The PDK used here is ASAP7 with modified .lib files: the timing, capacitance and power values were changed, while the .lef, .gds and wire RC files are unchanged. All results below are for the modified .lib, and differ from what the original PDK gives.

`src/rtl/controlador_semaforos_pkg.sv`:
```
// Shared definitions for the two-way crossing sequencer:
// light codes, FSM state codes and the phase timing defaults.
package controlador_semaforos_pkg;

    localparam logic [1:0] VERDE    = 2'b10;
    localparam logic [1:0] AMARILLO = 2'b01;
    localparam logic [1:0] ROJO     = 2'b00;

    localparam int T_VERDE_A_DEF   = 4;
    localparam int T_AMARILLO_DEF  = 2;
    localparam int T_TODO_ROJO_DEF = 1;
    localparam int T_VERDE_B_DEF   = 3;
    localparam int CNT_W_DEF       = 8;

    typedef enum logic [2:0] {
        A_VERDE = 3'd0,
        A_AMAR  = 3'd1,
        ROJO_AB = 3'd2,
        B_VERDE = 3'd3,
        B_AMAR  = 3'd4,
        ROJO_BA = 3'd5
    } estado_t;

    typedef struct packed {
        logic [1:0] luz_a;
        logic [1:0] luz_b;
    } luces_t;

    function automatic luces_t decodificar(input estado_t s);
        luces_t l;
        l.luz_a = ROJO;
        l.luz_b = ROJO;
        case (s)
            A_VERDE: l.luz_a = VERDE;
            A_AMAR:  l.luz_a = AMARILLO;
            B_VERDE: l.luz_b = VERDE;
            B_AMAR:  l.luz_b = AMARILLO;
            default: begin
                l.luz_a = ROJO;
                l.luz_b = ROJO;
            end
        endcase
        return l;
    endfunction

endpackage

```
`src/rtl/controlador_semaforos_temporizador.sv`:
```
// Phase counter: clr zeroes it regardless of enb,
// otherwise counts while enb and saturates at all-ones.
module temporizador_fase
    import controlador_semaforos_pkg::*;
#(
    parameter int CNT_W = CNT_W_DEF
) (
    input  logic             clk,
    input  logic             reset,
    input  logic             enb,
    input  logic             clr,
    output logic [CNT_W-1:0] cnt
);

    always_ff @(posedge clk) begin
        if (reset || clr) begin
            cnt <= '0;
        end else if (enb && (cnt != {CNT_W{1'b1}})) begin
            cnt <= cnt + 1'b1;
        end
    end

endmodule

```
`src/rtl/controlador_semaforos.sv`:
```
// Two-way crossing sequencer: A green by default, a latched
// request runs one A->B->A cycle with yellow and all-red phases.
module controlador_semaforos
    import controlador_semaforos_pkg::*;
#(
    parameter int T_VERDE_A   = T_VERDE_A_DEF,
    parameter int T_AMARILLO  = T_AMARILLO_DEF,
    parameter int T_TODO_ROJO = T_TODO_ROJO_DEF,
    parameter int T_VERDE_B   = T_VERDE_B_DEF,
    parameter int CNT_W       = CNT_W_DEF
) (
    input  logic       clk,
    input  logic       reset,
    input  logic       enb,
    input  logic       sensor_B,
    input  logic       boton_A,
    output logic [1:0] semaforo_A,
    output logic [1:0] semaforo_B,
    output logic [2:0] estado
);

    localparam logic [CNT_W-1:0] LIM_VA = CNT_W'(T_VERDE_A - 1);
    localparam logic [CNT_W-1:0] LIM_AM = CNT_W'(T_AMARILLO - 1);
    localparam logic [CNT_W-1:0] LIM_TR = CNT_W'(T_TODO_ROJO - 1);
    localparam logic [CNT_W-1:0] LIM_VB = CNT_W'(T_VERDE_B - 1);

    estado_t          state;
    estado_t          nxt;
    logic             pend;
    logic             req;
    logic             salir;
    logic             min_ok;
    logic             cnt_enb;
    logic             clr;
    logic [CNT_W-1:0] cnt;
    luces_t           luces;

    assign req    = sensor_B | boton_A;
    assign min_ok = (cnt >= LIM_VA);

    always_comb begin
        salir = 1'b0;
        nxt   = state;
        case (state)
            A_VERDE: begin
                salir = min_ok && (pend || req);
                nxt   = A_AMAR;
            end
            A_AMAR: begin
                salir = (cnt == LIM_AM);
                nxt   = ROJO_AB;
            end
            ROJO_AB: begin
                salir = (cnt == LIM_TR);
                nxt   = B_VERDE;
            end
            B_VERDE: begin
                salir = (cnt == LIM_VB);
                nxt   = B_AMAR;
            end
            B_AMAR: begin
                salir = (cnt == LIM_AM);
                nxt   = ROJO_BA;
            end
            ROJO_BA: begin
                salir = (cnt == LIM_TR);
                nxt   = A_VERDE;
            end
            default: begin
                salir = 1'b1;
                nxt   = A_VERDE;
            end
        endcase
        if (!salir) begin
            nxt = state;
        end
    end

    // A-green holds its count once the minimum green is reached
    assign cnt_enb = enb && !(state == A_VERDE && min_ok);
    assign clr     = enb && salir;

    temporizador_fase #(
        .CNT_W (CNT_W)
    ) u_temporizador (
        .clk   (clk),
        .reset (reset),
        .enb   (cnt_enb),
        .clr   (clr),
        .cnt   (cnt)
    );

    always_ff @(posedge clk) begin
        if (reset) begin
            state <= A_VERDE;
        end else if (enb) begin
            state <= nxt;
        end
    end

    // Clearing on entry to B green beats a same-cycle request
    always_ff @(posedge clk) begin
        if (reset) begin
            pend <= 1'b0;
        end else if (enb) begin
            if (state == ROJO_AB && salir) begin
                pend <= 1'b0;
            end else if (state != B_VERDE && req) begin
                pend <= 1'b1;
            end
        end
    end

    assign luces      = decodificar(state);
    assign semaforo_A = luces.luz_a;
    assign semaforo_B = luces.luz_b;
    assign estado     = state;

endmodule

```
`config.mk`:
```
export PLATFORM = asap7
export DESIGN_NAME = controlador_semaforos
export DESIGN_NICKNAME = d
export VERILOG_FILES = /design/src/rtl/controlador_semaforos_pkg.sv /design/src/rtl/controlador_semaforos_temporizador.sv /design/src/rtl/controlador_semaforos.sv
export SDC_FILE = /design/constraint.sdc
export NUM_CORES = 1
export LEC_CHECK = 0
export ABC_CLOCK_PERIOD_IN_PS = 261
export BUFFER_PORTS_ARGS = -buffer_cell BUFx2_ASAP7_75t_R
export CAP_MARGIN = 20
export CORE_ASPECT_RATIO = 0.6
export CORE_MARGIN = 0.5
export CORE_UTILIZATION = 41
export CORNER = TC
export CTS_BUF_LIST = BUFx2_ASAP7_75t_R
export CTS_CLUSTER_DIAMETER = 8
export DETAILED_ROUTE_END_ITERATION = 16
export MAX_ROUTING_LAYER = M5
export SYNTH_ARGS = -nofsm -noshare
export SYNTH_HDL_FRONTEND = slang
export SYNTH_SLANG_ARGS = --single-unit
export TC_NLDM_LIB_FILES = /design/modified/asap7sc7p5t_AO_RVT_TT_nldm_211120.lib /design/modified/asap7sc7p5t_INVBUF_RVT_TT_nldm_220122.lib /design/modified/asap7sc7p5t_OA_RVT_TT_nldm_211120.lib /design/modified/asap7sc7p5t_SIMPLE_RVT_TT_nldm_211120.lib /design/modified/asap7sc7p5t_SEQ_RVT_TT_nldm_220123.lib
```
`constraint.sdc`:
```
# times in ps, capacitances in fF
create_clock -name clk -period 261 [get_ports clk]
set_input_delay 13.05 -clock clk [delete_from_list [all_inputs] [get_ports clk]]
set_output_delay 13.05 -clock clk [all_outputs]
set_load 2 [all_outputs]
```
`asap7_excerpts/config.mk`:
```
# Excerpt of asap7/config.mk
# The design's config.mk overrides what is set with ?=.
export DONT_USE_CELLS          = *x1p*_ASAP7* *xp*_ASAP7*
export DONT_USE_CELLS          += SDF* ICG*
export MIN_ROUTING_LAYER       ?= M2
export MIN_CLK_ROUTING_LAYER   ?= M4
export MAX_ROUTING_LAYER       ?= M7
```
`asap7_excerpts/tech.lef`:
```
# Excerpt of asap7/lef/asap7_tech_1x_201209.lef
LAYER M1
  TYPE ROUTING ;
  DIRECTION VERTICAL ;
  PITCH 0.036 ;
  WIDTH 0.018 ;
END M1
LAYER M2
  TYPE ROUTING ;
  DIRECTION HORIZONTAL ;
  WIDTH 0.018 ;
  PITCH 0.045 0.036 ;
END M2
LAYER M3
  TYPE ROUTING ;
  DIRECTION VERTICAL ;
  PITCH 0.036 ;
  WIDTH 0.018 ;
END M3
LAYER M4
  TYPE ROUTING ;
  DIRECTION HORIZONTAL ;
  PITCH 0.048 ;
  WIDTH 0.024 ;
END M4
LAYER M5
  TYPE ROUTING ;
  DIRECTION VERTICAL ;
  PITCH 0.048 ;
  WIDTH 0.024 ;
END M5
LAYER M6
  TYPE ROUTING ;
  DIRECTION HORIZONTAL ;
  PITCH 0.064 ;
  WIDTH 0.032 ;
END M6
LAYER M7
  TYPE ROUTING ;
  DIRECTION VERTICAL ;
  PITCH 0.064 ;
  WIDTH 0.032 ;
  TYPE ROUTING ;
  DIRECTION VERTICAL ;
END M7
# Excerpt of asap7/lef/asap7sc7p5t_28_R_1x_220121a.lef
SITE asap7sc7p5t
  CLASS CORE ;
  SIZE 0.054 BY 0.270 ;
END asap7sc7p5t
```
`asap7_excerpts/setRC.tcl`:
```
# Excerpt of asap7/setRC.tcl
# Resistance in kohm and capacitance in fF, per um of wire. Final timing uses extracted values instead.
set_layer_rc -layer M2 -resistance 4.62311E-02 -capacitance 1.84542E-01
set_layer_rc -layer M3 -resistance 3.63251E-02 -capacitance 1.53955E-01
set_layer_rc -layer M4 -resistance 2.03083E-02 -capacitance 1.89434E-01
set_layer_rc -layer M5 -resistance 1.93005E-02 -capacitance 1.71593E-01
set_layer_rc -layer M6 -resistance 1.18619E-02 -capacitance 1.76146E-01
set_layer_rc -layer M7 -resistance 1.25311E-02 -capacitance 1.47030E-01
set_wire_rc -signal -resistance 3.23151E-02 -capacitance 1.73323E-01
set_wire_rc -clock -resistance 5.13971E-02 -capacitance 1.44549E-01
```
`asap7_excerpts/modified/cells.lib`:
```
/* Modified .lib (not the original ASAP7 values) */
/* Excerpt of the modified library that the flow read. It holds, for a selection of cell families,
   the type with the most instances after synthesis of run 1. Some cells of the worst setup path
   after layout of run 1 are included. Some of that path's arcs have their delay table, with only
   the index points near the path's slews and loads. Where several tables fit an arc's edges, the
   slowest sets its delay; tables that set no delay on this path are left out. Further tables are
   examples, with their first few index points only. All files have the units and conditions of the
   first. Other cells, attributes and tables are omitted. */
/* /design/modified/asap7sc7p5t_AO_RVT_TT_nldm_211120.lib (modified) */
library (asap7sc7p5t_AO_RVT_TT_nldm_211120) {
  delay_model : table_lookup;
  capacitive_load_unit (1,ff);
  leakage_power_unit : "1pW";
  time_unit : "1ps";
  voltage_unit : "1V";
  input_threshold_pct_fall : 50;
  input_threshold_pct_rise : 50;
  nom_voltage : 0.7;
  output_threshold_pct_fall : 50;
  output_threshold_pct_rise : 50;
  slew_lower_threshold_pct_fall : 10;
  slew_lower_threshold_pct_rise : 10;
  slew_upper_threshold_pct_fall : 90;
  slew_upper_threshold_pct_rise : 90;
  lu_table_template (delay_template_7x7_x1) {
    variable_1 : input_net_transition;
    variable_2 : total_output_net_capacitance;
  }
  cell (AO21x1_ASAP7_75t_R) {
    area : 0.08748;
    leakage_power () {
      value : 141.96;
    }
    pin (Y) {
      direction : output;
      function : "(A1 * A2) + (B)";
      max_capacitance : 46.08;
      timing () {
        related_pin : "A1";
        timing_sense : positive_unate;
        timing_type : combinational;
        cell_rise (delay_template_7x7_x1) {
          index_1 ("5, 10");
          index_2 ("0.72, 1.44");
          values ( \
            "10.0971, 12.0789", \
            "10.768, 12.7489" \
          );
        }
      }
    }
    pin (A1) {
      direction : input;
      capacitance : 0.583826;
    }
    pin (A2) {
      direction : input;
      capacitance : 0.598521;
    }
    pin (B) {
      direction : input;
      capacitance : 0.599274;
    }
  }
}
/* /design/modified/asap7sc7p5t_INVBUF_RVT_TT_nldm_220122.lib (modified) */
library (asap7sc7p5t_INVBUF_RVT_TT_nldm_211120) {
  lu_table_template (delay_template_7x7_x1) {
    variable_1 : input_net_transition;
    variable_2 : total_output_net_capacitance;
  }
  cell (BUFx6f_ASAP7_75t_R) {
    area : 0.1458;
    leakage_power () {
      value : 372.438;
    }
    pin (Y) {
      direction : output;
      function : "A";
      max_capacitance : 184.32;
      timing () {
        related_pin : "A";
        timing_sense : positive_unate;
        timing_type : combinational;
        cell_rise (delay_template_7x7_x1) {
          index_1 ("5, 10, 20");
          index_2 ("2.88, 5.76");
          values ( \
            "8.81334, 10.2662", \
            "9.85194, 11.3018", \
            "11.8353, 13.2793" \
          );
        }
      }
    }
    pin (A) {
      direction : input;
      capacitance : 1.15476;
    }
  }
  cell (INVx1_ASAP7_75t_R) {
    area : 0.04374;
    leakage_power () {
      value : 65.9949;
    }
    pin (Y) {
      direction : output;
      function : "!A";
      max_capacitance : 46.08;
      timing () {
        related_pin : "A";
        timing_sense : negative_unate;
        timing_type : combinational;
        cell_rise (delay_template_7x7_x1) {
          index_1 ("5, 10, 20");
          index_2 ("0.72, 1.44");
          values ( \
            "6.28551, 8.95554", \
            "7.91642, 10.5705", \
            "10.5498, 13.8944" \
          );
        }
      }
    }
    pin (A) {
      direction : input;
      capacitance : 0.545537;
    }
  }
}
/* /design/modified/asap7sc7p5t_OA_RVT_TT_nldm_211120.lib (modified) */
library (asap7sc7p5t_OA_RVT_TT_nldm_211120) {
  lu_table_template (delay_template_7x7_x1) {
    variable_1 : input_net_transition;
    variable_2 : total_output_net_capacitance;
  }
  power_lut_template (power_template_7x7_x1) {
    variable_1 : input_transition_time;
    variable_2 : total_output_net_capacitance;
  }
  cell (OA211x2_ASAP7_75t_R) {
    area : 0.11664;
    leakage_power () {
      value : 104.574;
    }
    pin (Y) {
      direction : output;
      function : "(A1 * B * C) + (A2 * B * C)";
      max_capacitance : 92.16;
      internal_power () {
        related_pin : "C";
        when : "(!A1 * A2 * B)";
        rise_power (power_template_7x7_x1) {
          index_1 ("5, 10");
          index_2 ("1.44, 2.88");
          values ( \
            "0.180626, 0.18656", \
            "0.178735, 0.184801" \
          );
        }
      }
    }
    pin (A1) {
      direction : input;
      capacitance : 0.449045;
    }
    pin (A2) {
      direction : input;
      capacitance : 0.475555;
    }
    pin (B) {
      direction : input;
      capacitance : 0.362307;
    }
    pin (C) {
      direction : input;
      capacitance : 0.372098;
    }
  }
  cell (OAI21x1_ASAP7_75t_R) {
    area : 0.11664;
    pin (Y) {
      direction : output;
      function : "(!A1 * !A2) + (!B)";
      max_capacitance : 46.08;
      timing () {
        related_pin : "A2";
        timing_sense : negative_unate;
        timing_type : combinational;
        cell_rise (delay_template_7x7_x1) {
          index_1 ("10, 20");
          index_2 ("2.88, 5.76, 11.52");
          values ( \
            "19.9814, 31.0538, 53.1193", \
            "22.6275, 33.7097, 55.7416" \
          );
        }
      }
    }
    pin (A1) {
      direction : input;
      capacitance : 1.02341;
    }
    pin (A2) {
      direction : input;
      capacitance : 0.876297;
    }
    pin (B) {
      direction : input;
      capacitance : 1.15063;
    }
  }
}
/* /design/modified/asap7sc7p5t_SIMPLE_RVT_TT_nldm_211120.lib (modified) */
library (asap7sc7p5t_SIMPLE_RVT_TT_nldm_211120) {
  lu_table_template (delay_template_7x7_x1) {
    variable_1 : input_net_transition;
    variable_2 : total_output_net_capacitance;
  }
  power_lut_template (power_template_7x7_x1) {
    variable_1 : input_transition_time;
    variable_2 : total_output_net_capacitance;
  }
  cell (AND3x1_ASAP7_75t_R) {
    area : 0.08748;
    leakage_power () {
      value : 139.049;
    }
    pin (Y) {
      direction : output;
      function : "(A * B * C)";
      max_capacitance : 46.08;
      timing () {
        related_pin : "C";
        timing_sense : positive_unate;
        timing_type : combinational;
        cell_fall (delay_template_7x7_x1) {
          index_1 ("5, 10, 20");
          index_2 ("0.72, 1.44");
          values ( \
            "11.2641, 13.2628", \
            "12.6243, 14.616", \
            "15.1642, 17.15" \
          );
        }
      }
      internal_power () {
        related_pin : "C";
        rise_power (power_template_7x7_x1) {
          index_1 ("5, 10");
          index_2 ("0.72, 1.44, 2.88");
          values ( \
            "0.125956, 0.131451, 0.137356", \
            "0.121814, 0.127057, 0.132998" \
          );
        }
      }
    }
    pin (A) {
      direction : input;
      capacitance : 0.489497;
    }
    pin (B) {
      direction : input;
      capacitance : 0.459002;
    }
    pin (C) {
      direction : input;
      capacitance : 0.458401;
    }
  }
  cell (NAND2x1_ASAP7_75t_R) {
    area : 0.08748;
    leakage_power () {
      value : 110.395;
    }
    pin (Y) {
      direction : output;
      function : "(!A) + (!B)";
      max_capacitance : 46.08;
      timing () {
        related_pin : "A";
        timing_sense : negative_unate;
        timing_type : combinational;
        cell_rise (delay_template_7x7_x1) {
          index_1 ("5, 10");
          index_2 ("0.72, 1.44, 2.88");
          values ( \
            "9.54693, 12.274, 17.593", \
            "11.1251, 13.9417, 19.2429" \
          );
        }
      }
    }
    pin (A) {
      direction : input;
      capacitance : 0.693128;
    }
    pin (B) {
      direction : input;
      capacitance : 0.693232;
    }
  }
  cell (NOR2x1_ASAP7_75t_R) {
    area : 0.08748;
    leakage_power () {
      value : 114.888;
    }
    pin (Y) {
      direction : output;
      function : "(!A * !B)";
      max_capacitance : 46.08;
      timing () {
        related_pin : "A";
        timing_sense : negative_unate;
        timing_type : combinational;
        cell_rise (delay_template_7x7_x1) {
          index_1 ("5, 10");
          index_2 ("0.72, 1.44");
          values ( \
            "10.3507, 13.4797", \
            "12.0276, 15.1813" \
          );
        }
      }
    }
    pin (A) {
      direction : input;
      capacitance : 1.06144;
    }
    pin (B) {
      direction : input;
      capacitance : 1.07821;
    }
  }
  cell (OR2x2_ASAP7_75t_R) {
    area : 0.08748;
    leakage_power () {
      value : 193.74;
    }
    pin (Y) {
      direction : output;
      function : "(A) + (B)";
      max_capacitance : 92.16;
      timing () {
        related_pin : "A";
        timing_sense : positive_unate;
        timing_type : combinational;
        cell_rise (delay_template_7x7_x1) {
          index_1 ("5, 10");
          index_2 ("1.44, 2.88");
          values ( \
            "10.8403, 12.8169", \
            "11.8739, 13.8599" \
          );
        }
      }
    }
    pin (A) {
      direction : input;
      capacitance : 0.456045;
    }
    pin (B) {
      direction : input;
      capacitance : 0.468688;
    }
  }
  cell (XNOR2x2_ASAP7_75t_R) {
    area : 0.16038;
    leakage_power () {
      value : 267.287;
    }
    pin (Y) {
      direction : output;
      function : "(A * B) + (!A * !B)";
      max_capacitance : 92.16;
    }
    pin (A) {
      direction : input;
      capacitance : 0.865663;
    }
    pin (B) {
      direction : input;
      capacitance : 0.83691;
    }
  }
  cell (XOR2x1_ASAP7_75t_R) {
    area : 0.17496;
    pin (Y) {
      direction : output;
      function : "(A * !B) + (!A * B)";
      max_capacitance : 46.08;
      timing () {
        related_pin : "B";
        timing_sense : positive_unate;
        timing_type : combinational;
        when : "!A";
        cell_fall (delay_template_7x7_x1) {
          index_1 ("20, 40, 80");
          index_2 ("0.72, 1.44");
          values ( \
            "17.6062, 18.9447", \
            "21.5192, 22.905", \
            "27.3132, 28.7263" \
          );
        }
      }
    }
    pin (A) {
      direction : input;
      capacitance : 1.35191;
    }
    pin (B) {
      direction : input;
      capacitance : 1.3551;
    }
  }
}
/* /design/modified/asap7sc7p5t_SEQ_RVT_TT_nldm_220123.lib (modified) */
library (asap7sc7p5t_SEQ_RVT_TT_nldm_220123) {
  lu_table_template (delay_template_7x7) {
    variable_1 : input_net_transition;
    variable_2 : total_output_net_capacitance;
  }
  power_lut_template (passive_power_template_7x1) {
    variable_1 : input_transition_time;
  }
  cell (DFFHQNx1_ASAP7_75t_R) {
    area : 0.2916;
    leakage_power () {
      value : 261.9;
    }
    pin (QN) {
      direction : output;
      function : "IQN";
      max_capacitance : 46.08;
      timing () {
        related_pin : "CLK";
        timing_sense : non_unate;
        timing_type : rising_edge;
        cell_fall (delay_template_7x7) {
          index_1 ("10, 20");
          index_2 ("5.76, 11.52");
          values ( \
            "57.7567, 74.0517", \
            "60.3434, 76.6441" \
          );
        }
      }
    }
    pin (CLK) {
      direction : input;
      capacitance : 0.474736;
      internal_power () {
        when : "(!D * !QN)";
        fall_power (passive_power_template_7x1) {
          index_1 ("5, 10");
          values ( \
            "0.77468, 0.770047" \
          );
        }
      }
    }
    pin (D) {
      direction : input;
      capacitance : 0.558822;
    }
    ff (IQN,IQNN) {
      clocked_on : "CLK";
      next_state : "!D";
    }
  }
}
```
Results with the modified .lib:
Cells and area after synthesis of run 1, for the excerpt's cell types:

Cells by type
* DFFHQNx1: number 12, total area 3.499 µm²
* AND3x1: number 9, total area 0.787 µm²
* INVx1: number 7, total area 0.306 µm²
* NAND2x1: number 6, total area 0.525 µm²
* OA211x2: number 5, total area 0.583 µm²
* AO21x1: number 5, total area 0.437 µm²
* NOR2x1: number 5, total area 0.437 µm²
* OR2x2: number 5, total area 0.437 µm²
* BUFx6f: number 4, total area 0.583 µm²
* OAI21x1: number 4, total area 0.467 µm²
* XNOR2x2: number 2, total area 0.321 µm²
* XOR2x1: number 1, total area 0.175 µm²
* other types (15): number 34, total area 3.776 µm²
* total: number 99, total area 12.335 µm²

Worst setup path after layout of run 1, arc by arc:

Extracted parasitics: loads include the wires, and delays are computed at the effective capacitance, not at the whole load.

* path kind: reg-to-reg
* clock arrival at the launching flip-flop: 23.5 ps

Arc by arc
* DFFHQNx1: pins CLK to QN, edge in and out rise to fall, input wire delay 0.0 ps, slew at the input 13.8 ps, fanout 7, load capacitance 6.88 fF, cell delay 61.7 ps
* XOR2x1: pins B to Y, edge in and out fall to fall, input wire delay 0.5 ps, slew at the input 49.4 ps, fanout 1, load capacitance 0.57 fF, cell delay 22.6 ps
* AND3x1: pins C to Y, edge in and out fall to fall, input wire delay 0.0 ps, slew at the input 12.6 ps, fanout 1, load capacitance 0.90 fF, cell delay 13.8 ps
* OA31x2: pins A1 to Y, edge in and out fall to fall, input wire delay 0.1 ps, slew at the input 7.7 ps, fanout 1, load capacitance 0.62 fF, cell delay 22.8 ps
* OA21x2: pins A2 to Y, edge in and out fall to fall, input wire delay 0.0 ps, slew at the input 10.6 ps, fanout 4, load capacitance 3.21 fF, cell delay 28.9 ps
* OAI21x1: pins A2 to Y, edge in and out fall to rise, input wire delay 0.6 ps, slew at the input 17.7 ps, fanout 10, load capacitance 6.03 fF, cell delay 33.9 ps
* OA211x2: pins A1 to Y, edge in and out rise to rise, input wire delay 0.6 ps, slew at the input 60.1 ps, fanout 1, load capacitance 0.70 fF, cell delay 37.9 ps

* arrival time: 246.8 ps
* data required time: 275.3 ps
* setup slack: 28.4 ps

Results with the modified .lib:
==> results of run 1 <==
==> worst max-delay path: cells and delay by family (launching register included) <==
family / cells / cell delay (ps)
compound gates: 4 / 123
simple gates: 1 / 14
flops: 1 / 62
xor+xnor: 1 / 23
==> layout make-up <==
| class | instances | area, µm² | share of cell area |
|---|---|---|---|
| Clock buffer | 3 | 0.219 | 0.0163 |
| Clock inverter | 1 | 0.0583 | 0.00435 |
| Tap cell | 30 | 0.875 | 0.0653 |
| Timing Repair Buffer | 16 | 1.24 | 0.0925 |
| Sequential cell | 12 | 3.50 | 0.261 |
| Inverter | 10 | 0.569 | 0.0424 |
| Multi-Input combinational cell | 66 | 6.94 | 0.518 |
==> per-layer routing <==
metal | up-vias | part of all wire | global-route usage
M2 | 476 | 0.52 | 0.195
M3 | 70 | 0.35 | 0.0947
M6 | 0 | 0 | -
M5 | 0 | 0.019 | 0.0118
M1 | 354 | - | -
M7 | - | 0 | -
M4 | 9 | 0.10 | 0.0272
==> metrics by stage <==
stage	worst slack, ps	hold slack [ps]	utilization
after floorplan	57.6	21.1	-
after detailed placement	27.4	35.8	0.462
after global routing	22.9	8.91	0.471
after CTS	30.5	9.06	0.471
after global placement	30.8	35.6	0.462
final	28.4	9.73	0.471
==> flip-flops by register name, indices dropped and copies added (netlist names) <==
register and flops:
estado 3, pend 1, u_temporizador.cnt 8
==> layout by cell type, fill, tap and decap left out <==
| master | count |
|---|---|
| AND3x2 | 4 |
| INVx2 | 1 |
| OAI22x1 | 1 |
| AND3x1 | 9 |
| AO21x1 | 5 |
| NAND3x1 | 1 |
| NOR2x1 | 5 |
| OA21x2 | 2 |
| AND4x1 | 3 |
| NAND2x1 | 6 |
| BUFx3 | 5 |
| XOR2x2 | 1 |
| AOI21x1 | 2 |
| OA211x2 | 5 |
| OR5x1 | 1 |
| XNOR2x2 | 2 |
| DFFHQNx1 | 12 |
| AND4x2 | 4 |
| BUFx2 | 14 |
| OR2x2 | 5 |
| OA31x2 | 1 |
| XOR2x1 | 1 |
| INVx4 | 3 |
| OAI21x1 | 4 |
| OR3x1 | 4 |
| INVx1 | 7 |
==> worst min path at each step <==
stage                                        end  cells after the start
after floorplan           estado[0]$_SDFFE_PP0P_                      2
after global placement    estado[2]$_SDFFE_PP0P_                      3
after detailed placement  estado[2]$_SDFFE_PP0P_                      3
after CTS                 estado[2]$_SDFFE_PP0P_                      3
after global routing      estado[2]$_SDFFE_PP0P_                      3
final                     estado[2]$_SDFFE_PP0P_                      3
==> where the power goes <==
part / total [µW] / internal (µW) / switching (µW)
clock network: 33.1 / 14.9 / 18.3
registers: 80.0 / 77.8 / 2.26
logic: 19.6 / 10.3 / 9.24
==> cells by family after synthesis <==
group | synth area share
AO/OA/AOI/OAI | 0.186
XOR/XNOR | 0.0532
buffers and inverters | 0.154
flip-flops | 0.284
AND/OR/NAND/NOR | 0.324
==> impl_results.md, run 1 <==
* R2r setup slk at approximately 28 ps
* Setup TNS at 0 ps
* HP Start: reset
* Max-cap violations at 0
* M4 Routed Length at about 22 µm
* Fmax at 4300 MHz
* Number of routed nets with antenna violations at 0
* CTS buffer count at 3
* Worst-Skew Late Latency at around 24 ps
* Final Slew Violations at 0
* WP data required at 275 ps
* Worst-path cell chain: XOR2x1, AND3x1, OA31x2, OA21x2, OAI21x1, OA211x2
* Postcts setup bufs at 0
* Min cycle time layout at 233 ps
* Ant. Diodes at 0
* Layout area overhead at 8.63%
* Residual DRC at 0
* Ports at 12
* Syn Area/Cell at approximately 0.12 µm²
* Synth Register Bits at 12
* Lkg Pwr at 0.0152 µW
* Die area at about 42 µm²
* CP Launch Type: register
* Highest-delay cell along the critical path: DFFHQNx1
* Crit path DAT at 247 ps
* DRT Pass-1 Iters at 2
* Reg2Reg Launch Point: estado[2]$_SDFFE_PP0P_
* Clock skew at 1.48 ps
* FF-to-FF End: pend$_SDFFE_PP0P_
* Share of the synthesized area in the top cell type at 0.284
* Core Rows at 15
* Detailed-placement wirelength estimate at 167 µm
* All-layer global routing usage at 0.0872
* Core ar. at 28.4 µm²
* Routed M2 length at 113 µm
* Fin cells at 138
* Seq/Total Area, Yosys at 0.284
* Max transition margin at 0.793
* Chip width at 8.08 µm
* Worst-margin pin slew at 66.2 ps
* Setup crit start: estado[2]$_SDFFE_PP0P_
* Net count, final at between 100 and 150
* Avg WL per Cell at 1.57 µm
* Synthesized Nets at 104
* First-pass GRT wire length at 353 µm
* Die Ht at 5.25 µm
* Status: complete, no violations
* Placed cell count at approximately 130
* # fillers at 153
* Power, Total at between 100 and 150 µW
* M3 Wirelength at between 70 and 80 µm
* Max FO, Critical Path at 10
* Hold Vio Cnt, Final at 0
* Via count at 909
* Total Wirelength at around 220 µm
* Top_reg_cell synth: DFFHQNx1
* Ratio of final minimum period to clock period at 0.891
* Peak supply drop at 0.00240 V
* Most common cell in the netlist: DFFHQNx1
* Vias in the first global route at 785
* CP max stage delay at 62 ps
* CTS tree: built
* H-tree depth at 1
* FF-to-FF path depth at 6
* Ranking of synthesized cells by area: DFFHQNx1 (28%), AND3x1 (6.4%), BUFx6f (4.7%), OA211x2 (4.7%), NAND2x1 (4.3%)
* Post-CTS Hold Fix Bufs at 0
* Total congestion overflow at 0
* Post-CTS Resized at 0
* Share of cells above drive strength 1 at 0.435
* Placed inst area at 13.1 µm²
* Initial Utilization at 0.434
* Mapped cell area at 12.3 µm²
* Crit. End Element: register
* RSZ-0062 raised after global routing: no
* Kind of critical path: reg -> reg
* Clk pin slew, worst setup/hold paths at between 10 and 15 ps
* Post-synthesis cell count at 99
* Dominant cell type by area after synthesis: DFFHQNx1
* Most frequent cells after synthesis: DFFHQNx1 (12), AND3x1 (9), INVx1 (7)
* Worst setup path endpoint: pend$_SDFFE_PP0P_
* Finished layout cell area at between 10 and 15 µm²
* Ys Warns at 1
* CTS Sinks at 12
* IO Port Bufs at 11
* Root buf cell: BUFx2
* Initial DRC count at 16
* Largest net degree at the start of global routing at 13
* Synth unique cells at 27
* GP Congestion at 0.577
* Hold crit path type: in -> reg
* Via density per instance at 6.59
* Power Density at 9910 nW/µm²
* Asr flop ratio synth at 0
* Clock Path Buffers at 2
* Final setup fails at 0
(Power assumes the default switching activity.)
==> run 2: changes to the inputs <==
- CTS_BUF_LIST: BUFx2_ASAP7_75t_R -> not set
- MAX_ROUTING_LAYER: M5 -> not set
Results with the modified .lib:
==> run 2 against run 1 <==
Effect of this change: die area unchanged; cell count decreased by 0.72%; largest power group unchanged; maximum frequency increased by 0.29%; non-clock buffer count unchanged.
==> impl_results.md, run 2 (synthesized netlist as in run 1, its figures left out) <==
* Avg WL per Cell at 1.62 µm
* Via count at 887
* Root buf cell: BUFx2
* Total Wirelength at 222 µm
* GP Congestion at approximately 0.52
* Setup TNS at 0 ps
* Chip width at around 8.1 µm
* Placed cell count at 134
* Setup crit start: estado[2]$_SDFFE_PP0P_
* Clock skew at around 1.3 ps
* CTS buffer count at 3
* Highest-delay cell along the critical path: DFFHQNx1
* Ant. Diodes at 0
* Detailed-placement wirelength estimate at approximately 180 µm
* Max reg flops at 8
* FF-to-FF End: pend$_SDFFE_PP0P_
* HP Start: reset
* Lkg Pwr at 0.0151 µW
* Via density per instance at about 6.5
* Total congestion overflow at 0
* Die Ht at between 5 and 6 µm
* Area of the multi-input gates at around 7 µm²
* RSZ-0062 raised after global routing: no
* Finished layout cell area at 13.3 µm²
* Largest net degree at the start of global routing at 13
* H-tree depth at 1
* Core Rows at 15
* Die area at 42.4 µm²
* Initial Utilization at 0.434
* Postcts setup bufs at 0
* Worst-Skew Late Latency at 23 ps
* Fmax at about 4300 MHz
* Max transition margin at 0.795
* Commonest non-fill, non-tap cell in the layout: BUFx2
* WHS at 10.3 ps
* Net count, final at 114
* CP Launch Type: register
* Max FO, Critical Path at 10
* Vias in the first global route at between 700 and 800
* Crit path DAT at 246 ps
* Hold Vio Cnt, Final at 0
* Power, Total at ~130 µW
* Worst-path cell chain: XOR2x1, AND3x1, OA31x2, OA21x2, OAI21x1, OA211x2
* Initial DRC count at 7
* IO Port Bufs at 11
* Status: complete, no violations
* Post-CTS Hold Fix Bufs at 0
* Kind of critical path: reg -> reg
* Crit. End Element: register
* Number of routed nets with antenna violations at 0
* DRT Pass-1 Iters at 2
* Sequential cell area at roughly 3.5 µm²
* Worst-margin pin slew at 65.7 ps
* All-layer global routing usage at 0.0698
* Share of cells above drive strength 1 at 0.430
* WP data required at 275 ps
* Post-CTS Resized at 0
* Layout area overhead at 8.15%
* Hold crit path type: in -> reg
* Final Slew Violations at 0
* CTS tree: built
* # fillers at 165
* Power Density at 9730 nW/µm²
* Min cycle time layout at around 230 ps
* Largest register by flop count: u_temporizador.cnt
* Max-cap violations at 0
* Fin cells at 137
* Worst setup path endpoint: pend$_SDFFE_PP0P_
* CP max stage delay at 61 ps
* First-pass GRT wire length at 359 µm
* Reg2Reg Launch Point: estado[2]$_SDFFE_PP0P_
* Core ar. at 28.4 µm²
* Residual DRC at 0
* Most frequent cells in the layout: BUFx2 (14), DFFHQNx1 (12), AND3x1 (9)
* Final setup fails at 0
* Placed inst area at approximately 13 µm²
* FF-to-FF path depth at 6
* CTS Sinks at 12
* Ports at 12
* Peak supply drop at between 0.0015 and 0.002 V
* Clk pin slew, worst setup/hold paths at 12 ps
* Clock Path Buffers at 2
* Ratio of final minimum period to clock period at 0.889
* R2r setup slk at 29 ps
## run 2: stage by stage
| stage | utilization | worst slack [ps] |
|---|---|---|
| final | 0.469 | 29.1 |
| after global routing | 0.469 | 23.0 |
| after CTS | 0.469 | 30.7 |
| after detailed placement | 0.462 | 26.6 |
| after global placement | 0.462 | 30.7 |
| after floorplan | - | 57.6 |
## run 2: worst min path at each step
| stage | slack [ps] | cells past startpoint | to |
|---|---|---|---|
| floorplan | 21 | 2 | estado[0]$_SDFFE_PP0P_ |
| global placement | 35 | 3 | estado[2]$_SDFFE_PP0P_ |
| detailed placement | 36 | 3 | estado[0]$_SDFFE_PP0P_ |
| CTS | 10 | 3 | estado[0]$_SDFFE_PP0P_ |
| global route | 9 | 3 | estado[0]$_SDFFE_PP0P_ |
| finish | 10 | 3 | estado[0]$_SDFFE_PP0P_ |
## run 2: where the power goes
part | internal (µW) | switching (µW)
clock network | 13.9 | 16.1
registers | 78.0 | 1.92
logic | 10.4 | 9.50
## run 2: area by class of cell
class	count	area share
inverter	10	0.0426
timing repair buffer	16	0.0929
clock buffer	3	0.0164
multi-input combinational	66	0.520
tap	30	0.0656
sequential	12	0.262
## run 2: critical path, delay by kind of cell (launching register included)
| kind | cells | cell delay (ps) |
|---|---|---|
| xor gates and xnor gates | 1 | 23 |
| AOI/OAI and AO/OA | 4 | 123 |
| DFF | 1 | 61 |
| and+or+nand+nor | 1 | 14 |
## run 2: per-layer routing
metal  vias up  global-route usage  wire length (µm)
M1         352                   -                 -
M2         461               0.198               111
M3          67               0.101                81
M4           7              0.0272                25
M5           0              0.0172                 3
M6           0                   0                 0
M7           -                   0                 0
